This design was run with modified .lib files in place of the original ASAP7 PDK's. Gate delays, capacitances and power were changed (see the excerpt below), so these are not the results of the original ASAP7. The PDK's .lef, .gds and wire RC files are unchanged.

--- src/rtl/mem_pkg.sv ---
// rtl/mem_pkg.sv - op codes, FSM states and byte-order helper shared by mem_access_seq
// Purpose: common definitions for the memory access sequencer and its lane merge unit.
// Contents: OP_* access codes, state_t FSM encoding, byte_rev() register/memory order swap.
package mem_pkg;

  localparam logic [2:0] OP_SB = 3'd0;
  localparam logic [2:0] OP_SW = 3'd1;
  localparam logic [2:0] OP_SH = 3'd2;
  localparam logic [2:0] OP_LB = 3'd3;
  localparam logic [2:0] OP_LW = 3'd4;
  localparam logic [2:0] OP_LH = 3'd5;

  typedef enum logic [2:0] {
    IDLE,
    READ,
    WAIT,
    WRITE,
    DONE,
    ERR
  } state_t;

  // Memory keeps byte offset 0 in the top lane; registers keep it in the bottom byte.
  function automatic logic [31:0] byte_rev(input logic [31:0] d);
    return {d[7:0], d[15:8], d[23:16], d[31:24]};
  endfunction

endpackage

--- src/rtl/lane_merge.sv ---
// rtl/lane_merge.sv - byte lane merge for stores and lane extract for loads
// Purpose: combinational conversion between register byte order and memory lanes.
// Ports:
//   i_op        access type (OP_*)
//   i_offset    byte offset within the word (addr[1:0])
//   i_rbuf      memory word read back (memory byte order)
//   i_wdata     store data (register byte order)
//   o_mem_wdata full word to write to memory
//   o_load_next zero-extended load result (register byte order)
module lane_merge
  import mem_pkg::*;
(
  input  logic [2:0]  i_op,
  input  logic [1:0]  i_offset,
  input  logic [31:0] i_rbuf,
  input  logic [31:0] i_wdata,
  output logic [31:0] o_mem_wdata,
  output logic [31:0] o_load_next
);

  logic [7:0] w_lane [4];
  logic [7:0] w_mrg  [4];
  logic [1:0] w_off1;

  // Lane k holds byte offset k, lane 0 being the most significant byte.
  assign w_lane[0] = i_rbuf[31:24];
  assign w_lane[1] = i_rbuf[23:16];
  assign w_lane[2] = i_rbuf[15:8];
  assign w_lane[3] = i_rbuf[7:0];

  // Only meaningful for aligned halfwords, where offset is 0 or 2.
  assign w_off1 = i_offset + 2'd1;

  always_comb begin
    for (int k = 0; k < 4; k++) w_mrg[k] = w_lane[k];
    o_load_next = 32'h0;
    case (i_op)
      OP_SB: w_mrg[i_offset] = i_wdata[7:0];
      OP_SH: begin
        w_mrg[i_offset] = i_wdata[7:0];
        w_mrg[w_off1]   = i_wdata[15:8];
      end
      OP_LB: o_load_next = {24'h0, w_lane[i_offset]};
      OP_LH: o_load_next = {16'h0, w_lane[w_off1], w_lane[i_offset]};
      OP_LW: o_load_next = byte_rev(i_rbuf);
      default: ;
    endcase
    o_mem_wdata = (i_op == OP_SW) ? byte_rev(i_wdata)
                                  : {w_mrg[0], w_mrg[1], w_mrg[2], w_mrg[3]};
  end

endmodule

--- src/rtl/mem_access_seq.sv ---
// rtl/mem_access_seq.sv - multicycle load/store sequencer in front of a word-wide memory
// Purpose: runs read / wait / merge / write for one byte, half or word access at a time.
// Ports:
//   i_clk, i_reset_n          clock, asynchronous active-low reset
//   i_req, i_op, i_addr,      request (sampled only while o_ready), access type,
//   i_wdata                   byte address, store data in register order
//   o_ready                   idle and able to accept a request
//   o_done, o_err             completion pulse, misaligned/illegal request pulse
//   o_load_data               last load result, zero-extended, register order
//   o_mem_addr, o_mem_rd,     memory word address and read strobe
//   o_mem_wr, o_mem_wdata     memory write strobe and full write word
//   i_mem_rdata               memory read data, valid MEM_LATENCY cycles after o_mem_rd
module mem_access_seq
  import mem_pkg::*;
#(
  parameter int unsigned MEM_LATENCY = 1
) (
  input  logic        i_clk,
  input  logic        i_reset_n,
  input  logic        i_req,
  input  logic [2:0]  i_op,
  input  logic [31:0] i_addr,
  input  logic [31:0] i_wdata,
  output logic        o_ready,
  output logic        o_done,
  output logic        o_err,
  output logic [31:0] o_load_data,
  output logic [31:0] o_mem_addr,
  output logic        o_mem_rd,
  output logic        o_mem_wr,
  output logic [31:0] o_mem_wdata,
  input  logic [31:0] i_mem_rdata
);

  localparam logic [2:0] LAT_M1 = 3'(MEM_LATENCY - 1);

  state_t      r_state, w_next;
  logic [2:0]  r_cnt;
  logic [2:0]  r_op;
  logic [31:0] r_addr, r_wdata, r_rbuf, r_load;
  logic        w_aligned, w_req_ok, w_is_load;
  logic [31:0] w_rbuf_src, w_load_next;

  always_comb begin
    w_aligned = 1'b1;
    case (i_op)
      OP_SH, OP_LH: w_aligned = ~i_addr[0];
      OP_SW, OP_LW: w_aligned = (i_addr[1:0] == 2'b00);
      default: ;
    endcase
    w_req_ok = w_aligned && (i_op <= OP_LH);
  end

  assign w_is_load = (r_op == OP_LB) || (r_op == OP_LW) || (r_op == OP_LH);

  // On the last WAIT cycle the word is still on the bus, not yet in r_rbuf.
  assign w_rbuf_src = (r_state == WAIT) ? i_mem_rdata : r_rbuf;

  lane_merge u_lane_merge (
    .i_op        (r_op),
    .i_offset    (r_addr[1:0]),
    .i_rbuf      (w_rbuf_src),
    .i_wdata     (r_wdata),
    .o_mem_wdata (o_mem_wdata),
    .o_load_next (w_load_next)
  );

  always_ff @(posedge i_clk or negedge i_reset_n) begin
    if (!i_reset_n) r_state <= IDLE;
    else            r_state <= w_next;
  end

  always_comb begin
    w_next   = r_state;
    o_ready  = 1'b0;
    o_mem_rd = 1'b0;
    o_mem_wr = 1'b0;
    o_done   = 1'b0;
    o_err    = 1'b0;
    case (r_state)
      IDLE: begin
        o_ready = 1'b1;
        if (i_req) begin
          if (!w_req_ok)           w_next = ERR;
          else if (i_op == OP_SW)  w_next = WRITE;
          else                     w_next = READ;
        end
      end
      READ: begin
        o_mem_rd = 1'b1;
        w_next   = WAIT;
      end
      WAIT:  if (r_cnt == 3'd0) w_next = w_is_load ? DONE : WRITE;
      WRITE: begin
        o_mem_wr = 1'b1;
        w_next   = DONE;
      end
      DONE: begin
        o_done = 1'b1;
        w_next = IDLE;
      end
      ERR: begin
        o_err  = 1'b1;
        w_next = IDLE;
      end
      default: w_next = IDLE;
    endcase
  end

  always_ff @(posedge i_clk or negedge i_reset_n) begin
    if (!i_reset_n) begin
      r_cnt   <= 3'd0;
      r_op    <= OP_SB;
      r_addr  <= 32'h0;
      r_wdata <= 32'h0;
      r_rbuf  <= 32'h0;
      r_load  <= 32'h0;
    end else begin
      if (r_state == IDLE && i_req && w_req_ok) begin
        r_op    <= i_op;
        r_addr  <= i_addr;
        r_wdata <= i_wdata;
      end
      if (r_state == READ) r_cnt <= LAT_M1;
      if (r_state == WAIT) begin
        if (r_cnt == 3'd0) begin
          r_rbuf <= i_mem_rdata;
          if (w_is_load) r_load <= w_load_next;
        end else begin
          r_cnt <= r_cnt - 3'd1;
        end
      end
    end
  end

  assign o_mem_addr  = {r_addr[31:2], 2'b00};
  assign o_load_data = r_load;

endmodule

--- config.mk ---
export PLATFORM = asap7
export DESIGN_NAME = mem_access_seq
export DESIGN_NICKNAME = d
export VERILOG_FILES = /design/src/rtl/mem_pkg.sv /design/src/rtl/lane_merge.sv /design/src/rtl/mem_access_seq.sv
export SDC_FILE = /design/constraint.sdc
export NUM_CORES = 1
export LEC_CHECK = 0
export BC_NLDM_LIB_FILES = /design/modified/asap7sc7p5t_AO_RVT_FF_nldm_211120.lib /design/modified/asap7sc7p5t_INVBUF_RVT_FF_nldm_220122.lib /design/modified/asap7sc7p5t_OA_RVT_FF_nldm_211120.lib /design/modified/asap7sc7p5t_SIMPLE_RVT_FF_nldm_211120.lib /design/modified/asap7sc7p5t_SEQ_RVT_FF_nldm_220123.lib
export BUFFER_PORTS_ARGS = -buffer_cell BUFx2_ASAP7_75t_R
export CORE_MARGIN = 1.5
export CORE_UTILIZATION = 55
export CORNER = BC
export CTS_BUF_LIST = BUFx16f_ASAP7_75t_R
export DETAILED_ROUTE_END_ITERATION = 16
export PLACE_DENSITY = 0.8
export SYNTH_ARGS = -nofsm -noshare
export SYNTH_HDL_FRONTEND = slang
export SYNTH_HIERARCHICAL = 1
export SYNTH_MINIMUM_KEEP_SIZE = 0
export SYNTH_SLANG_ARGS = --single-unit
--- constraint.sdc ---
# times in ps, capacitances in fF
create_clock -name i_clk -period 370 [get_ports i_clk]
set_clock_uncertainty 20 [all_clocks]
set_input_delay 74 -clock i_clk [delete_from_list [all_inputs] [get_ports i_clk]]
set_output_delay 74 -clock i_clk [all_outputs]
set_load 2 [all_outputs]
--- asap7_excerpts/config.mk ---
# Excerpt of asap7/config.mk
# A value set with ?= is a default, which the design's own settings replace.
export DONT_USE_CELLS          = *x1p*_ASAP7* *xp*_ASAP7*
export DONT_USE_CELLS          += SDF* ICG*
export PLACE_DENSITY ?= 0.60
export MIN_ROUTING_LAYER       ?= M2
export MIN_CLK_ROUTING_LAYER   ?= M4
export MAX_ROUTING_LAYER       ?= M7
--- asap7_excerpts/tech.lef ---
# Excerpt of asap7/lef/asap7_tech_1x_201209.lef
LAYER M1
  TYPE ROUTING ;
  DIRECTION VERTICAL ;
  PITCH 0.036 ;
  WIDTH 0.018 ;
END M1
LAYER M2
  TYPE ROUTING ;
  DIRECTION HORIZONTAL ;
  WIDTH 0.018 ;
  PITCH 0.045 0.036 ;
END M2
LAYER M3
  TYPE ROUTING ;
  DIRECTION VERTICAL ;
  PITCH 0.036 ;
  WIDTH 0.018 ;
END M3
LAYER M4
  TYPE ROUTING ;
  DIRECTION HORIZONTAL ;
  PITCH 0.048 ;
  WIDTH 0.024 ;
END M4
LAYER M5
  TYPE ROUTING ;
  DIRECTION VERTICAL ;
  PITCH 0.048 ;
  WIDTH 0.024 ;
END M5
LAYER M6
  TYPE ROUTING ;
  DIRECTION HORIZONTAL ;
  PITCH 0.064 ;
  WIDTH 0.032 ;
END M6
LAYER M7
  TYPE ROUTING ;
  DIRECTION VERTICAL ;
  PITCH 0.064 ;
  WIDTH 0.032 ;
  TYPE ROUTING ;
  DIRECTION VERTICAL ;
END M7
# Excerpt of asap7/lef/asap7sc7p5t_28_R_1x_220121a.lef
SITE asap7sc7p5t
  CLASS CORE ;
  SIZE 0.054 BY 0.270 ;
END asap7sc7p5t
--- asap7_excerpts/setRC.tcl ---
# Excerpt of asap7/setRC.tcl
# Resistance in kohm and capacitance in fF, per um of wire. Final timing uses extracted values instead.
set_layer_rc -layer M2 -resistance 4.62311E-02 -capacitance 1.84542E-01
set_layer_rc -layer M3 -resistance 3.63251E-02 -capacitance 1.53955E-01
set_layer_rc -layer M4 -resistance 2.03083E-02 -capacitance 1.89434E-01
set_layer_rc -layer M5 -resistance 1.93005E-02 -capacitance 1.71593E-01
set_layer_rc -layer M6 -resistance 1.18619E-02 -capacitance 1.76146E-01
set_layer_rc -layer M7 -resistance 1.25311E-02 -capacitance 1.47030E-01
set_wire_rc -signal -resistance 3.23151E-02 -capacitance 1.73323E-01
set_wire_rc -clock -resistance 5.13971E-02 -capacitance 1.44549E-01
--- asap7_excerpts/modified/cells.lib ---
/* Modified .lib (not the original ASAP7 values) */
/* Excerpt of the modified library that the flow read. Cells: for some kinds of gate, the type with
   the most instances after synthesis of run 1. Some cells of the worst setup path after synthesis
   of run 1 are included. Delay tables are given for some arcs of that path, cut to the rows and
   columns near its slews and loads. Of an arc's conditions, only those that set its delay on the
   path are kept. The other tables are samples, cut to their first index points. Units and nominal
   conditions, the same in each file, are given once. Other cells, attributes and tables are
   omitted. */
/* /design/modified/asap7sc7p5t_AO_RVT_FF_nldm_211120.lib (modified) */
library (asap7sc7p5t_AO_RVT_FF_nldm_211120) {
  delay_model : table_lookup;
  capacitive_load_unit (1,ff);
  leakage_power_unit : "1pW";
  time_unit : "1ps";
  voltage_unit : "1V";
  nom_voltage : 0.77;
  lu_table_template (delay_template_7x7_x1) {
    variable_1 : input_net_transition;
    variable_2 : total_output_net_capacitance;
  }
  power_lut_template (power_template_7x7_x1) {
    variable_1 : input_transition_time;
    variable_2 : total_output_net_capacitance;
  }
  cell (AO21x1_ASAP7_75t_R) {
    area : 0.08748;
    leakage_power () {
      value : 79.5546;
    }
    pin (Y) {
      direction : output;
      function : "(A1 * A2) + (B)";
      timing () {
        related_pin : "A2";
        timing_sense : positive_unate;
        timing_type : combinational;
        cell_fall (delay_template_7x7_x1) {
          index_1 ("10, 20");
          index_2 ("0.72, 1.44");
          values ( \
            "9.68162, 11.0871", \
            "11.3691, 12.7943" \
          );
        }
      }
      internal_power () {
        related_pin : "B";
        when : "(!A1 * !A2)";
        rise_power (power_template_7x7_x1) {
          index_1 ("5, 10");
          index_2 ("0.72, 1.44, 2.88");
          values ( \
            "0.190581, 0.199547, 0.207323", \
            "0.18143, 0.188808, 0.196856" \
          );
        }
      }
    }
    pin (A1) {
      direction : input;
      capacitance : 0.421605;
    }
    pin (A2) {
      direction : input;
      capacitance : 0.431238;
    }
    pin (B) {
      direction : input;
      capacitance : 0.431435;
    }
  }
}
/* /design/modified/asap7sc7p5t_INVBUF_RVT_FF_nldm_220122.lib (modified) */
library (asap7sc7p5t_INVBUF_RVT_FF_nldm_211120) {
  lu_table_template (delay_template_7x7_x1) {
    variable_1 : input_net_transition;
    variable_2 : total_output_net_capacitance;
  }
  power_lut_template (power_template_7x7_x1) {
    variable_1 : input_transition_time;
    variable_2 : total_output_net_capacitance;
  }
  cell (BUFx2_ASAP7_75t_R) {
    area : 0.0729;
    leakage_power () {
      value : 67.8433;
    }
    pin (Y) {
      direction : output;
      function : "A";
      timing () {
        related_pin : "A";
        timing_sense : positive_unate;
        timing_type : combinational;
        cell_fall (delay_template_7x7_x1) {
          index_1 ("5, 10, 20, 40");
          index_2 ("1.44, 2.88, 5.76, 11.52");
          values ( \
            "10.7161, 12.4844, 15.5368, 21.0904", \
            "12.0264, 13.7961, 16.825, 22.377", \
            "14.5269, 16.3035, 19.3346, 24.8528", \
            "18.3305, 20.2106, 23.3451, 28.9358" \
          );
        }
      }
      internal_power () {
        related_pin : "A";
        rise_power (power_template_7x7_x1) {
          index_1 ("5, 10, 20");
          index_2 ("1.44, 2.88");
          values ( \
            "0.351479, 0.367519", \
            "0.340958, 0.354925", \
            "0.332026, 0.341784" \
          );
        }
      }
    }
    pin (A) {
      direction : input;
      capacitance : 0.455863;
    }
  }
  cell (INVx1_ASAP7_75t_R) {
    area : 0.04374;
    leakage_power () {
      value : 37.8348;
    }
    pin (Y) {
      direction : output;
      function : "!A";
      timing () {
        related_pin : "A";
        timing_sense : negative_unate;
        timing_type : combinational;
        cell_rise (delay_template_7x7_x1) {
          index_1 ("5, 10");
          index_2 ("0.72, 1.44, 2.88");
          values ( \
            "4.32437, 5.96865, 9.18842", \
            "5.55498, 7.36882, 10.5741" \
          );
        }
      }
    }
    pin (A) {
      direction : input;
      capacitance : 0.478601;
    }
  }
}
/* /design/modified/asap7sc7p5t_OA_RVT_FF_nldm_211120.lib (modified) */
library (asap7sc7p5t_OA_RVT_FF_nldm_211120) {
  lu_table_template (delay_template_7x7_x1) {
    variable_1 : input_net_transition;
    variable_2 : total_output_net_capacitance;
  }
  cell (OA21x2_ASAP7_75t_R) {
    area : 0.10206;
    leakage_power () {
      value : 142.072;
    }
    pin (Y) {
      direction : output;
      function : "(A1 * B) + (A2 * B)";
      timing () {
        related_pin : "B";
        timing_sense : positive_unate;
        timing_type : combinational;
        when : "(A1 * A2)";
        cell_fall (delay_template_7x7_x1) {
          index_1 ("5, 10");
          index_2 ("1.44, 2.88");
          values ( \
            "11.595, 13.533", \
            "13.1457, 15.0598" \
          );
        }
      }
      timing () {
        related_pin : "B";
        timing_sense : positive_unate;
        timing_type : combinational;
        when : "(A1 * !A2)";
        cell_fall (delay_template_7x7_x1) {
          index_1 ("5, 10");
          index_2 ("1.44, 2.88, 5.76");
          values ( \
            "11.5949, 13.6066, 17.0698", \
            "13.1327, 15.1454, 18.6158" \
          );
        }
      }
    }
    pin (A1) {
      direction : input;
      capacitance : 0.575072;
    }
    pin (A2) {
      direction : input;
      capacitance : 0.603096;
    }
    pin (B) {
      direction : input;
      capacitance : 0.591779;
    }
  }
}
/* /design/modified/asap7sc7p5t_SIMPLE_RVT_FF_nldm_211120.lib (modified) */
library (asap7sc7p5t_SIMPLE_RVT_FF_nldm_250407) {
  lu_table_template (delay_template_7x7) {
    variable_1 : input_net_transition;
    variable_2 : total_output_net_capacitance;
  }
  cell (AND2x2_ASAP7_75t_R) {
    area : 0.08748;
    cell_leakage_power : 68.5421;
    leakage_power () {
      value : 68.5421;
    }
    pin (Y) {
      direction : output;
      function : "(A * B)";
      timing () {
        related_pin : "A";
        timing_sense : positive_unate;
        timing_type : combinational;
        cell_rise (delay_template_7x7) {
          index_1 ("5, 10, 20");
          index_2 ("1.44, 2.88, 5.76");
          values ( \
            "10.8483, 12.7058, 15.9101", \
            "11.5723, 13.4281, 16.6282", \
            "12.8646, 14.7302, 17.9397" \
          );
        }
      }
    }
    pin (A) {
      direction : input;
      capacitance : 0.412835;
    }
    pin (B) {
      direction : input;
      capacitance : 0.421218;
    }
  }
  cell (NAND2x1_ASAP7_75t_R) {
    area : 0.08748;
    cell_leakage_power : 81.7855;
    leakage_power () {
      value : 81.7855;
    }
    pin (Y) {
      direction : output;
      function : "(!A) + (!B)";
    }
    pin (A) {
      direction : input;
      capacitance : 0.744496;
    }
    pin (B) {
      direction : input;
      capacitance : 0.745579;
    }
  }
  cell (NAND2x2_ASAP7_75t_R) {
    area : 0.1458;
    pin (Y) {
      direction : output;
      function : "(!A) + (!B)";
      timing () {
        related_pin : "A";
        timing_sense : negative_unate;
        timing_type : combinational;
        cell_rise (delay_template_7x7) {
          index_1 ("20, 40, 80");
          index_2 ("2.88, 5.76");
          values ( \
            "10.8446, 13.8875", \
            "14.4316, 18.3996", \
            "19.6469, 24.8631" \
          );
        }
      }
    }
    pin (A) {
      direction : input;
      capacitance : 1.44837;
    }
    pin (B) {
      direction : input;
      capacitance : 1.53301;
    }
  }
  cell (NOR2x1_ASAP7_75t_R) {
    area : 0.08748;
    cell_leakage_power : 36.2396;
    leakage_power () {
      value : 36.2396;
    }
    pin (Y) {
      direction : output;
      function : "(!A * !B)";
      timing () {
        related_pin : "B";
        timing_sense : negative_unate;
        timing_type : combinational;
        cell_fall (delay_template_7x7) {
          index_1 ("10, 20");
          index_2 ("1.44, 2.88");
          values ( \
            "5.98773, 8.30227", \
            "7.54149, 10.3028" \
          );
        }
      }
    }
    pin (A) {
      direction : input;
      capacitance : 0.958707;
    }
    pin (B) {
      direction : input;
      capacitance : 0.971687;
    }
  }
  cell (OR3x1_ASAP7_75t_R) {
    area : 0.08748;
    cell_leakage_power : 59.7015;
    leakage_power () {
      value : 59.7015;
    }
    pin (Y) {
      direction : output;
      function : "(A) + (B) + (C)";
      timing () {
        related_pin : "A";
        timing_sense : positive_unate;
        timing_type : combinational;
        cell_rise (delay_template_7x7) {
          index_1 ("5, 10");
          index_2 ("0.72, 1.44, 2.88");
          values ( \
            "7.98842, 9.65288, 12.7726", \
            "9.11376, 10.7803, 13.9061" \
          );
        }
      }
    }
    pin (A) {
      direction : input;
      capacitance : 0.529493;
    }
    pin (B) {
      direction : input;
      capacitance : 0.496681;
    }
    pin (C) {
      direction : input;
      capacitance : 0.523477;
    }
  }
  cell (TIEHIx1_ASAP7_75t_R) {
    area : 0.04374;
    cell_leakage_power : 0.761064;
    leakage_power () {
      value : 0.761064;
    }
    pin (H) {
      direction : output;
      function : "1";
    }
  }
  cell (XOR2x2_ASAP7_75t_R) {
    area : 0.16038;
    cell_leakage_power : 113.558;
    leakage_power () {
      value : 113.558;
    }
    pin (Y) {
      direction : output;
      function : "(A * !B) + (!A * B)";
      timing () {
        related_pin : "A";
        timing_sense : non_unate;
        timing_type : combinational;
        cell_rise (delay_template_7x7) {
          index_1 ("5, 10");
          index_2 ("1.44, 2.88, 5.76");
          values ( \
            "16.899, 18.7903, 22.0099", \
            "17.9725, 19.8668, 23.0857" \
          );
        }
      }
    }
    pin (A) {
      direction : input;
      capacitance : 0.746869;
    }
    pin (B) {
      direction : input;
      capacitance : 0.811305;
    }
  }
}
/* /design/modified/asap7sc7p5t_SEQ_RVT_FF_nldm_220123.lib (modified) */
library (asap7sc7p5t_SEQ_RVT_FF_nldm_220123) {
  lu_table_template (delay_template_7x7) {
    variable_1 : input_net_transition;
    variable_2 : total_output_net_capacitance;
  }
  power_lut_template (passive_power_template_7x1) {
    variable_1 : input_transition_time;
  }
  cell (DFFASRHQNx1_ASAP7_75t_R) {
    area : 0.37908;
    leakage_power () {
      value : 242.152;
    }
    pin (QN) {
      direction : output;
      function : "IQN";
      timing () {
        related_pin : "CLK";
        timing_sense : non_unate;
        timing_type : rising_edge;
        cell_fall (delay_template_7x7) {
          index_1 ("5, 10");
          index_2 ("1.44, 2.88, 5.76");
          values ( \
            "27.4997, 31.7945, 38.3451", \
            "28.545, 32.8403, 39.3889" \
          );
        }
      }
    }
    pin (CLK) {
      direction : input;
      capacitance : 0.483026;
      internal_power () {
        when : "(!D * !RESETN * !SETN * !QN)";
        rise_power (passive_power_template_7x1) {
          index_1 ("5, 10, 20");
          values ( \
            "0.41478, 0.408778, 0.402965" \
          );
        }
      }
    }
    pin (D) {
      direction : input;
      capacitance : 0.598492;
    }
    pin (RESETN) {
      direction : input;
      capacitance : 0.770793;
    }
    pin (SETN) {
      direction : input;
      capacitance : 1.11788;
    }
    ff (IQN,IQNN) {
      clear : "!SETN";
      clocked_on : "CLK";
      next_state : "!D";
      preset : "!RESETN";
    }
  }
}
The following results are with the modified .lib, not the original.
* Use of the excerpt's cells after synthesis of run 1
** Instances and area
- BUFx2 :: number 149, area of all instances 10.862 um^2
- DFFASRHQNx1 :: number 137, area of all instances 51.934 um^2
- INVx1 :: number 113, area of all instances 4.943 um^2
- AO21x1 :: number 110, area of all instances 9.623 um^2
- OA21x2 :: number 83, area of all instances 8.471 um^2
- NOR2x1 :: number 67, area of all instances 5.861 um^2
- AND2x2 :: number 56, area of all instances 4.899 um^2
- OR3x1 :: number 11, area of all instances 0.962 um^2
- NAND2x1 :: number 7, area of all instances 0.612 um^2
- NAND2x2 :: number 2, area of all instances 0.292 um^2
- XOR2x2 :: number 1, area of all instances 0.160 um^2
- TIEHIx1 :: number 1, area of all instances 0.044 um^2
- types not in the excerpt (30) :: number 368, area of all instances 52.444 um^2
- all cells :: number 1105, area of all instances 151.107 um^2

* Slew, load and delay along the worst setup path after synthesis of run 1
No wires, ideal clock.
** Launch
- Kind :: register to output
- Launch clock arrival :: 0.0 ps
** Arc by arc
- DFFASRHQNx1 :: arc CLK -> QN, transitions rise -> fall, input transition 0.0 ps, fanout 7, output load 4.52 fF, arc delay 34.5 ps
- NAND2x2 :: arc A -> Y, transitions fall -> rise, input transition 23.5 ps, fanout 4, output load 3.11 fF, arc delay 11.7 ps
- NOR2x1 :: arc B -> Y, transitions rise -> fall, input transition 13.3 ps, fanout 5, output load 2.28 fF, arc delay 7.9 ps
- BUFx2 :: arc A -> Y, transitions fall -> fall, input transition 10.5 ps, fanout 10, output load 8.41 fF, arc delay 19.5 ps
- BUFx2 :: arc A -> Y, transitions fall -> fall, input transition 18.9 ps, fanout 10, output load 4.72 fF, arc delay 18.0 ps
- AO21x1 :: arc A2 -> Y, transitions fall -> fall, input transition 12.0 ps, fanout 1, output load 0.46 fF, arc delay 9.5 ps
- BUFx2 :: arc A -> Y, transitions fall -> fall, input transition 3.9 ps, fanout 4, output load 1.88 fF, arc delay 11.0 ps
- OA21x2 :: arc B -> Y, transitions fall -> fall, input transition 6.4 ps, fanout 1, output load 0.43 fF, arc delay 10.7 ps
- AO21x1 :: arc B -> Y, transitions fall -> fall, input transition 5.3 ps, fanout 1, output load 0.36 fF, arc delay 9.1 ps
- AO221x1 :: arc B2 -> Y, transitions fall -> fall, input transition 3.7 ps, fanout 1, output load 0.59 fF, arc delay 12.2 ps
- OA21x2 :: arc B -> Y, transitions fall -> fall, input transition 5.3 ps, fanout 1, output load 2.00 fF, arc delay 12.5 ps
** At the end point
- Data arrival time :: 156.5 ps
- Required time :: 276.0 ps
- Setup slack :: 119.5 ps

The following results are with the modified .lib, not the original.
==> results of run 1 <==
[cells by family (layout without fill, tap and decap cells)]
| logic type | Yosys count | count (layout) | share of synthesized area [%] |
|---|---|---|---|
| xor+xnor | 1 | 1 | 0.1061 |
| simple gates | 194 | 194 | 11.81 |
| buf+inv | 329 | 361 | 15.67 |
| compound gates | 442 | 442 | 37.99 |
| other cells | 2 | 139 | 0.05789 |
| flops | 137 | 137 | 34.37 |
[cells in the final DEF, fill, tap and decap left out, types with 2 or more instances in the layout]
cell type,count
NAND2x1,7
AOI21x1,67
CKINVDCx6p67,2
BUFx6f,4
OR2x2,10
OA21x2,83
NOR3x1,3
BUFx2,200
OR3x1,11
INVx5,4
NAND2x2,2
AND4x1,3
TIELOx1,2
AND3x1,27
BUFx16f,18
AO22x1,25
AO22x2,8
AND5x1,2
AO21x1,110
OA22x2,8
BUFx3,11
AND2x2,56
NOR2x2,2
AO221x1,8
AO32x1,17
INVx4,3
AO211x2,33
AOI211x1,68
INVx1,113
TIEHIx1,137
NOR2x1,67
CKINVDCx8,2
AO31x2,10
DFFASRHQNx1,137
[sequential cells by signal, summed over array words and instances, names as in the netlist]
register     cells
r_state          3
r_addr          32
r_cnt            3
o_load_data     32
r_op             3
r_rbuf          32
r_wdata         32
[final cells by class]
| class | count | area, um2 |
|---|---|---|
| Clock buffer | 17 | 5.453 |
| Clock inverter | 14 | 3.091 |
| Fill cell | 1368 | 100.8 |
| Inverter | 114 | 5.001 |
| Multi-Input combinational cell | 637 | 75.41 |
| Sequential cell | 137 | 51.93 |
| Tap cell | 120 | 3.499 |
| Tie cell | 139 | 6.080 |
| Timing Repair Buffer | 216 | 16.45 |
[metrics by stage]
step	worst slack (ps)	hold WS (ps)	cell area, um2	std cells
floorplan	119.5	3.029	157.1	1242
global placement	100.6	3.613	158.0	1362
global route	51.67	4.577	166.9	1394
detailed placement	98.93	3.755	158.4	1363
CTS	60.97	4.019	166.9	1394
finish	55.02	3.818	166.9	1394
[routing by layer]
layer	global-route usage (%)	up-vias	part of all wire, %
M7	0	-	0
M1	-	3882	-
M6	0	0	0.056
M3	20.63	941	46
M5	4.086	8	6.0
M4	4.916	178	14
M2	24.52	5741	33
[power groups by stage]
| stage | combinational (W) | clock [W] | sequential (W) |
|---|---|---|---|
| finish | 0.00332 | 0.00101 | 0.00134 |
| global route | 0.00343 | 0.00103 | 0.00135 |
| CTS | 0.00331 | 0.00101 | 0.00134 |
| detailed placement | 0.00330 | 0 | 0.00135 |
| global placement | 0.00327 | 0 | 0.00134 |
| floorplan | 0.00330 | 0 | 0.00133 |
[worst min path at each step]
stage               slack (ps)  cells past startpoint     endpoint        start
floorplan                    3                      1    r_addr[0]    r_addr[0]
global placement             4                      1   r_addr[25]   r_addr[25]
detailed placement           4                      1  r_wdata[22]  r_wdata[22]
CTS                          4                      1   r_addr[23]   r_addr[23]
global route                 5                      1   r_addr[19]   r_addr[19]
finish                       4                      1   r_addr[23]   r_addr[23]
==> out/summary.txt, run 1 <==
PWR
-----------------------------------------------------------------------------------------------
Total chip power .................................................................   0.005668 W
Internal power of the cells ......................................................   0.003969 W
Switching power ..................................................................   0.001699 W
Switching share of power .........................................................       29.98%
Leakage ..........................................................................     76.60 nW
Clock power share ................................................................        17.8%
Worst vdd ir .....................................................................    0.01467 V
Sequential power share ...........................................................        23.7%
Combinational power share ........................................................        58.6%
Power density over the cells ..................................................... 33960 nW/um2

SYNTHESIS
-----------------------------------------------------------------------------------------------
Number of library cell types mapped by synthesis .................................           42
Top cell type's share of synthesized area ........................................       34.37%
Yosys reg bits ...................................................................          137
Top post-synthesis cells by count ................................................ BUFx2 (149), DFFASRHQNx1 (137), INVx1 (113), AO21x1 (110), OA21x2 (83)
FFs w/ async S/R, synth ..........................................................       100.0%
Cell with the most instances after synthesis .....................................        BUFx2
Count of yosys warnings during synthesis .........................................           33
Dominant cells by area after synthesis ........................................... DFFASRHQNx1 (34%), AOI211x1 (7.9%), BUFx2 (7.2%), AO21x1 (6.4%), OA21x2 (5.6%)
Largest area contributor in the netlist ..........................................  DFFASRHQNx1
Synthesized netlist cell count ...................................................         1105
Part of the Yosys area used for sequential elements ..............................       34.37%
Avg Cell Area, Syn ...............................................................   0.1367 um2
Area of the mapped netlist .......................................................    151.1 um2
Primary FF master, synth .........................................................  DFFASRHQNx1

FLOORPLAN
-----------------------------------------------------------------------------------------------
Area inside the core boundary ....................................................    267.7 um2
Die Height .......................................................................     19.58 um
Width of the chip ................................................................     19.58 um
Area of the die ..................................................................    383.2 um2
Initial Utilization ..............................................................       56.45%
Ports placed on the boundary .....................................................          203
Total number of placement rows ...................................................           60

SETUP PATH
-----------------------------------------------------------------------------------------------
Total number of cells along the worst setup path .................................            8
Data arrival, critical path ......................................................       221 ps
Worst reg2reg setup slack ........................................................       149 ps
R2R depth ........................................................................           11
Kind of cell with the highest combined delay on the critical path ................ compound AO/OA/AOI/OAI gates
Crit path max fanout .............................................................           68
Worst path slowest cell ..........................................................  DFFASRHQNx1
Crit path capture type ...........................................................   output pin
Type of element launching the critical path ......................................         flop
Setup crit end ................................................................... o_mem_wdata[9]
Worst endpoint required time .....................................................       276 ps
Launch point of the critical path ................................................   r_state[2]
Critical Setup Path Class ........................................................ flop to output pin
Most Frequent Cell on Critical Path ..............................................       OA21x2
Reg-to-reg startpoint ............................................................   r_state[2]
Crit path largest cell delay .....................................................        38 ps
Reg-to-reg endpoint .............................................................. o_load_data[4]
Cells traversed along the worst timing path ...................................... NAND2x2 -> NOR2x1 -> BUFx6f -> AO21x1 -> OA21x2 -> OA21x2 -> OA22x2 -> BUFx2
Buffers plus inverters on the worst setup path ...................................            2

CLOCK TREE
-----------------------------------------------------------------------------------------------
Cell at the root of the clock tree ...............................................      BUFx16f
Clock input transition at the sequential cells of the worst setup and hold paths .        10 ps
CTS H-tree lvls ..................................................................            4
Clock sink count .................................................................          137
Hold bufs inserted after CTS .....................................................            0
Count of cells resized by post-cts repair ........................................            0
CTS tree .........................................................................         done
Clock latency on the worst-skew pair .............................................        37 ps
Clock buffer depth ...............................................................            2
Post-CTS Setup Inserts ...........................................................            0
TritonCTS Buffers ................................................................           17

STA
-----------------------------------------------------------------------------------------------
Actual slew at the worst max-slew pin ............................................     147.8 ps
RSZ-0062 raised after global routing .............................................           no
Count of final max-slew check failures ...........................................            0
Final hold vios ..................................................................            0
Final setup fails ................................................................            0
Maximum clock rate ...............................................................     3175 MHz
Final setup TNS ..................................................................         0 ps
Final worst path period share ....................................................       85.13%
Final Critical Period ............................................................     315.0 ps
Worst rel slew slack .............................................................       53.80%

GLOBAL ROUTING
-----------------------------------------------------------------------------------------------
Pin count of the biggest net entering global routing .............................           70
Remaining global-route overflow ..................................................            0
Via count of the first global-routing pass .......................................         9466
Overall global routing resource usage ............................................       10.95%
Global-route wire length before repair ...........................................      5364 um

PLACED DESIGN
-----------------------------------------------------------------------------------------------
Routability cong. ................................................................       0.6302
Dpl hpwl .........................................................................      2625 um
Number of I/O port buffers .......................................................          200

FINAL LAYOUT
-----------------------------------------------------------------------------------------------
Final net count ..................................................................         1364
# diodes .........................................................................            0
Post-layout utilization of the core ..............................................       62.35%
Area overhead of the layout relative to synthesis ................................       10.46%
Share of layout cells above drive strength 1 .....................................       36.50%

DETAILED ROUTING
-----------------------------------------------------------------------------------------------
First DRT Iteration DRCs .........................................................          297
Via count ........................................................................        10750
DRC violations left ..............................................................            0
WL final .........................................................................      3589 um
Per-cell routed wire length ......................................................     2.575 um
Post-route ant nets ..............................................................            0
M4 wire length ...................................................................       517 um
Length of routed wiring on M2 ....................................................      1192 um
Total length of routed M3 wires ..................................................      1660 um
Post-detailed-route via-to-cell ratio ............................................        7.712
DRT Pass-1 Iters .................................................................            4

HOLD PATH
-----------------------------------------------------------------------------------------------
HP Class ......................................................................... flop to flop

JOB
-----------------------------------------------------------------------------------------------
Maxcap violations ................................................................            0

OUTCOME
-----------------------------------------------------------------------------------------------
Status ........................................................................... finished, final reports clean

(Power assumes the default switching activity.)
==> run 2, diff against run 1 <==
- CORE_ASPECT_RATIO: unset -> 1.4
- GPL_ROUTABILITY_DRIVEN: unset -> 0
The following results are with the modified .lib, not the original.
==> out/summary.txt, run 2 (synthesis results as in run 1) <==
CLOCK TREE
-----------------------------------------------------------------------------------------------
Clock buffer depth ...............................................................            2
Clock latency on the worst-skew pair .............................................        36 ps
Count of cells resized by post-cts repair ........................................            0
Post-CTS Setup Inserts ...........................................................            0
CTS tree .........................................................................         done
Hold bufs inserted after CTS .....................................................            0
CTS H-tree lvls ..................................................................            4
Clock input transition at the sequential cells of the worst setup and hold paths .         8 ps
Clock sink count .................................................................          137
TritonCTS Buffers ................................................................           17
Cell at the root of the clock tree ...............................................      BUFx16f

PLACED DESIGN
-----------------------------------------------------------------------------------------------
Pre-CTS setup slack ..............................................................     86.48 ps
Number of I/O port buffers .......................................................          200
Dpl hpwl .........................................................................      2770 um

FLOORPLAN
-----------------------------------------------------------------------------------------------
Width of the chip ................................................................     17.01 um
Total number of placement rows ...................................................           72
Area of the die ..................................................................    384.6 um2
Ports placed on the boundary .....................................................          203
Initial Utilization ..............................................................       55.58%
Area inside the core boundary ....................................................    271.9 um2
Die Height .......................................................................     22.61 um

FINAL LAYOUT
-----------------------------------------------------------------------------------------------
Most common cell after layout, fill and taps aside ...............................        BUFx2
# diodes .........................................................................            0
Share of layout cells above drive strength 1 .....................................       36.36%
Number of filler instances in the final layout ...................................         1398
Post-layout utilization of the core ..............................................       61.15%
Area overhead of the layout relative to synthesis ................................       10.03%
Final net count ..................................................................         1365
Commonest non-fill, non-tap cells in the layout .................................. BUFx2 (200), DFFASRHQNx1 (137), TIEHIx1 (137)

JOB
-----------------------------------------------------------------------------------------------
Maxcap violations ................................................................            1

SETUP PATH
-----------------------------------------------------------------------------------------------
Crit path max fanout .............................................................           31
Cells traversed along the worst timing path ...................................... INVx1 -> INVx1 -> OR3x1 -> OA21x2 -> BUFx2
Crit path capture type ...........................................................   output pin
Crit path largest cell delay .....................................................        62 ps
Buffers plus inverters on the worst setup path ...................................            3
Launch point of the critical path ................................................      r_op[0]
Critical Setup Path Class ........................................................ flop to output pin
Worst endpoint required time .....................................................       276 ps
Most Frequent Cell on Critical Path ..............................................        INVx1
Worst path slowest cell ..........................................................        OR3x1
Data arrival, critical path ......................................................       230 ps
Reg-to-reg startpoint ............................................................    r_addr[0]
Kind of cell with the highest combined delay on the critical path ................ buffers and inverters
Type of element launching the critical path ......................................         flop

PWR
-----------------------------------------------------------------------------------------------
Leakage ..........................................................................     75.78 nW
Internal power of the cells ......................................................   0.003934 W
Power density over the cells ..................................................... 33720 nW/um2
Worst vdd ir .....................................................................   0.009123 V
Total chip power .................................................................   0.005607 W
Sequential power share ...........................................................        24.0%
Switching share of power .........................................................       29.83%
Switching power ..................................................................   0.001672 W
Clock power share ................................................................        16.8%
Combinational power share ........................................................        59.2%

DETAILED ROUTING
-----------------------------------------------------------------------------------------------
Post-route ant nets ..............................................................            0
Post-detailed-route via-to-cell ratio ............................................        7.525
WL final .........................................................................      3640 um
DRC violations left ..............................................................            0
First DRT Iteration DRCs .........................................................          265
DRT Pass-1 Iters .................................................................            4
Per-cell routed wire length ......................................................     2.563 um
Via count ........................................................................        10690

STA
-----------------------------------------------------------------------------------------------
Maximum clock rate ...............................................................     3085 MHz
Final setup fails ................................................................            0
Final worst path period share ....................................................       87.60%
Final Critical Period ............................................................     324.1 ps
Final setup TNS ..................................................................         0 ps
Final WS setup ...................................................................     45.90 ps
RSZ-0062 raised after global routing .............................................           no
Final hold vios ..................................................................            0
Worst rel slew slack .............................................................       59.09%
Count of final max-slew check failures ...........................................            0
Actual slew at the worst max-slew pin ............................................     130.9 ps

GLOBAL ROUTING
-----------------------------------------------------------------------------------------------
Pin count of the biggest net entering global routing .............................           70
Via count of the first global-routing pass .......................................         9904
Remaining global-route overflow ..................................................            0
Global-route wire length before repair ...........................................      5444 um
Overall global routing resource usage ............................................       11.40%

OUTCOME
-----------------------------------------------------------------------------------------------
Violated checks .................................................................. max-capacitance violations
Status ........................................................................... finished with violations

HOLD PATH
-----------------------------------------------------------------------------------------------
HP Start .........................................................................  r_wdata[10]
HP Class ......................................................................... flop to flop

==> run 2: changes by cell type in the layout (fill, tap and decap cells not counted), sizes merged <==
cell and change:
INV +5, CKINVDC -4, BUF +1
==> run 2: metal layers <==
layer / share of wire [%] / up-vias / routed length [um] / global-route usage (%)
M1: - / 3885 / - / -
M2: 31 / 5736 / 1127 / 22.55
M6: 0 / 2 / 0 / 0
M5: 6.5 / 2 / 235 / 4.999
M7: 0 / - / 0 / 0
M3: 50 / 900 / 1813 / 23.54
M4: 13 / 161 / 463 / 4.791
==> run 2: final cells by class <==
type	count	area, um2	share of cell area (%)
timing repair buffer	217	16.36	9.840
sequential	137	51.93	31.24
tie	139	6.080	3.657
inverter	114	5.001	3.008
clock inverter	15	1.823	1.096
tap	144	4.199	2.526
clock buffer	17	5.453	3.280
multi-input combinational	637	75.41	45.36
==> run 2: worst paths after layout <==
check / to / slack (ps) / cells after the start
min in group asynchronous: r_addr[10] / 44 / 1
setup reg to reg: o_load_data[0] / 136 / 8
hold reg to reg: r_wdata[10] / 4 / 1
max in group asynchronous: r_wdata[11] / 216 / 2
hold / removal: r_wdata[10] / 4 / 1
setup / recovery: o_mem_wdata[30] / 46 / 5
==> run 2: worst register-to-register path, delay by kind of cell, from the launching register on <==
family / cells / stage delay (ps)
AO/OA/AOI/OAI: 4 / 69
buffers and inverters: 2 / 68
flip-flops: 1 / 28
AND/OR/NAND/NOR: 2 / 37
==> run 2: power groups by stage <==
stage               Combinational, W  Clock (W)  Sequential [W]
global route                 0.00342   0.000968         0.00136
CTS                          0.00331   0.000946         0.00134
finish                       0.00332   0.000942         0.00134
global placement             0.00328          0         0.00135
detailed placement           0.00330          0         0.00135
floorplan                    0.00330          0         0.00133
==> run 2: metrics by stage <==
stage / cells / area, um2 / hold WS [ps]
finish: 1420 / 166.3 / 3.799
CTS: 1420 / 166.3 / 3.934
floorplan: 1242 / 157.1 / 3.029
global placement: 1387 / 158.8 / 3.621
detailed placement: 1388 / 159.0 / 3.762
global route: 1420 / 166.3 / 4.511
==> run 3, diff against run 2 <==
- SYNTH_HIERARCHICAL: 1 -> unset
- SYNTH_MINIMUM_KEEP_SIZE: 0 -> unset
The following results are with the modified .lib, not the original.
==> out/summary.txt, run 3 <==
CLOCK TREE
-----------------------------------------------------------------------------------------------------------------
TritonCTS Buffers ..................................................................................           17
Clock latency on the worst-skew pair ...............................................................        41 ps
Hold bufs inserted after CTS .......................................................................            0
CTS tree ...........................................................................................         done
CTS H-tree lvls ....................................................................................            4
Clock input transition at the sequential cells of the worst setup and hold paths ...................         8 ps
Post-CTS Setup Inserts .............................................................................            0
Cell at the root of the clock tree .................................................................      BUFx16f
Count of cells resized by post-cts repair ..........................................................            0
Clock buffer depth .................................................................................            2
Clock sink count ...................................................................................          137

GLOBAL ROUTING
-----------------------------------------------------------------------------------------------------------------
Overall global routing resource usage ..............................................................       12.30%
Remaining global-route overflow ....................................................................            0
Via count of the first global-routing pass .........................................................        10130
GRT M2 Usage .......................................................................................       23.61%
Pin count of the biggest net entering global routing ...............................................           96
M4 Usage GRT .......................................................................................       5.474%
Global-route wire length before repair .............................................................      5752 um
Gr busiest metal ...................................................................................           M3
M3 GRT Util ........................................................................................       25.86%

SYNTHESIS
-----------------------------------------------------------------------------------------------------------------
Count of yosys warnings during synthesis ...........................................................            1
Post-synthesis compound-gate area fraction .........................................................       38.79%
FFs w/ async S/R, synth ............................................................................       100.0%
Area of the mapped netlist .........................................................................    146.7 um2
Largest area contributor in the netlist ............................................................  DFFASRHQNx1
Yosys reg bits .....................................................................................          137
Fraction of synthesized cell area in xor and xnor cells ............................................      0.1094%
Avg Cell Area, Syn .................................................................................   0.1382 um2
Cell with the most instances after synthesis .......................................................        BUFx2
Arithmetic-cell share of the synthesized area counting full adders, half adders and majority gates .           0%
Largest family of logic cells by synthesized area .................................................. compound AO/OA/AOI/OAI gates
Part of the Yosys area used for sequential elements ................................................       35.41%
Primary FF master, synth ...........................................................................  DFFASRHQNx1
Top post-synthesis cells by count .................................................................. BUFx2 (138), DFFASRHQNx1 (137), INVx1 (133), OA21x2 (129), NAND2x1 (68)
Synthesized netlist cell count .....................................................................         1061
Top cell type's share of synthesized area ..........................................................       35.41%
Number of library cell types mapped by synthesis ...................................................           40
Dominant cells by area after synthesis ............................................................. DFFASRHQNx1 (35%), AO211x2 (10%), OA21x2 (9.0%), BUFx2 (6.9%), NAND2x1 (4.1%)
Area share of and/or/nand/nor cells after synthesis ................................................       13.47%

SETUP PATH
-----------------------------------------------------------------------------------------------------------------
Crit path capture type .............................................................................   output pin
Cells traversed along the worst timing path ........................................................ AND2x2 -> NAND2x1 -> AO21x1 -> OA211x2 -> OA21x2 -> BUFx2
Type of element launching the critical path ........................................................         flop
Crit path max fanout ...............................................................................           30
Reg-to-reg startpoint ..............................................................................      r_op[2]
Data arrival, critical path ........................................................................       234 ps
Crit path largest cell delay .......................................................................        52 ps
Reg-to-reg endpoint ................................................................................ o_load_data[5]
R2R depth ..........................................................................................            6
Worst endpoint required time .......................................................................       276 ps
Worst path slowest cell ............................................................................      NAND2x1
Worst reg2reg setup slack ..........................................................................       113 ps
Critical Setup Path Class .......................................................................... flop to output pin

FLOORPLAN
-----------------------------------------------------------------------------------------------------------------
Area of the die ....................................................................................    375.0 um2
Total number of placement rows .....................................................................           71
Initial Utilization ................................................................................       55.56%
Area inside the core boundary ......................................................................    264.0 um2
Ports placed on the boundary .......................................................................          203
Die Height .........................................................................................     22.32 um
Width of the chip ..................................................................................     16.80 um

FINAL LAYOUT
-----------------------------------------------------------------------------------------------------------------
Final net count ....................................................................................         1379
Area overhead of the layout relative to synthesis ..................................................       14.40%
Commonest non-fill, non-tap cells in the layout .................................................... BUFx2 (200), DFFASRHQNx1 (137), TIEHIx1 (137)
# diodes ...........................................................................................            0
Share of layout cells above drive strength 1 .......................................................       42.79%
Most common cell after layout, fill and taps aside .................................................        BUFx2

STA
-----------------------------------------------------------------------------------------------------------------
Final setup TNS ....................................................................................         0 ps
RSZ-0062 raised after global routing ...............................................................           no
Count of final max-slew check failures .............................................................           38
Actual slew at the worst max-slew pin ..............................................................     343.1 ps
Final hold vios ....................................................................................            0
Final setup fails ..................................................................................            0
Worst rel slew slack ...............................................................................      -7.224%
Final worst path period share ......................................................................       88.55%
Final Critical Period ..............................................................................     327.6 ps
Maximum clock rate .................................................................................     3052 MHz

PWR
-----------------------------------------------------------------------------------------------------------------
Leakage ............................................................................................     83.75 nW
Worst vdd ir .......................................................................................   0.009489 V
Total chip power ...................................................................................   0.005343 W
Power density over the cells ....................................................................... 31850 nW/um2

DETAILED ROUTING
-----------------------------------------------------------------------------------------------------------------
WL final ...........................................................................................      3885 um
Per-cell routed wire length ........................................................................     2.713 um
Post-route ant nets ................................................................................            0
First DRT Iteration DRCs ...........................................................................          339
Post-detailed-route via-to-cell ratio ..............................................................        7.773
DRT Pass-1 Iters ...................................................................................            4
Via count ..........................................................................................        11130
DRC violations left ................................................................................            0

HOLD PATH
-----------------------------------------------------------------------------------------------------------------
Terminating pin of the worst hold path ............................................................. o_load_data[2]
Hold Path Stages ...................................................................................            1
HP Start ........................................................................................... o_load_data[2]
HP Class ........................................................................................... flop to flop

JOB
-----------------------------------------------------------------------------------------------------------------
Maxcap violations ..................................................................................            0

OUTCOME
-----------------------------------------------------------------------------------------------------------------
Status ............................................................................................. finished with violations
Violated checks .................................................................................... max-slew violations

PLACED DESIGN
-----------------------------------------------------------------------------------------------------------------
Dpl hpwl ...........................................................................................      2915 um
Number of I/O port buffers .........................................................................          200

## run 3: cell types whose count changed after synthesis, moves of 33 or more
| cell | before | now |
|---|---|---|
| AO211x2 | 33 | 66 |
| AO21x1 | 110 | 61 |
| AOI211x1 | 68 | 20 |
| AOI21x1 | 67 | 3 |
| NAND2x1 | 7 | 68 |
| NOR2x1 | 67 | 23 |
| OA21x2 | 83 | 129 |
## run 3: worst max-delay path: cells and delay by family, from the launching register on
kind	cells	cell delay, ps
flops	1	35
compound gates	3	55
buf+inv	1	12
simple gates	2	81
## run 3: cell type report
type                            count  area [um2]
Timing Repair Buffer              213       15.78
Clock buffer                       17       5.453
Tie cell                          139       6.080
Tap cell                          142       4.141
Fill cell                        1398       96.20
Sequential cell                   137       51.93
Clock inverter                     15       1.648
Multi-Input combinational cell    634       76.81
Inverter                          135       5.934
## run 3: cells by family after synthesis
group / Yosys count
other: 2
flip-flops: 137
AO/OA/AOI/OAI: 413
AND/OR/NAND/NOR: 220
buffers and inverters: 288
XOR/XNOR: 1
## run 3: worst max-delay path by stage
| stage | startpoint | to | cells after the start |
|---|---|---|---|
| 6_report | r_state[2] | o_mem_wdata[11] | 6 |
| 5_1_grt | r_state[0] | o_mem_wdata[11] | 6 |
| 4_1_cts | r_state[2] | o_mem_wdata[11] | 6 |
| 3_5_place_dp | r_state[2] | o_mem_wdata[11] | 6 |
| 3_3_place_gp | r_state[2] | o_mem_wdata[10] | 6 |
| 2_1_floorplan | i_mem_rdata[13] | o_mem_wdata[13] | 4 |
## run 3: power by group
group | switching (W) | internal, W | leakage, nW | total, W
Sequential | 0.000233 | 0.00120 | 20.5 | 0.00143
Clock | 0.000248 | 0.000697 | 5.36 | 0.000945
Combinational | 0.00117 | 0.00180 | 57.9 | 0.00297
## run 3: per-layer routing
layer | wire, um | part of all wire, %
M3 | 1976 | 51
M5 | 222 | 5.7
M7 | 0 | 0
M6 | 0 | 0
M2 | 1147 | 30
M4 | 538 | 14
## run 3: metrics by stage
step / cells / setup slack [ps] / instance area, um2 / hold WS, ps / util (%)
after global routing: 1432 / 43.34 / 167.8 / 5.952 / 63.56
after CTS: 1432 / 52.90 / 167.8 / 5.527 / 63.56
after global placement: 1400 / 93.45 / 160.7 / 5.550 / 60.87
after detailed placement: 1400 / 91.23 / 160.7 / 5.419 / 60.87
final: 1432 / 42.36 / 167.8 / 4.594 / 63.56
after floorplan: 1198 / 137.3 / 152.7 / 2.695 / -
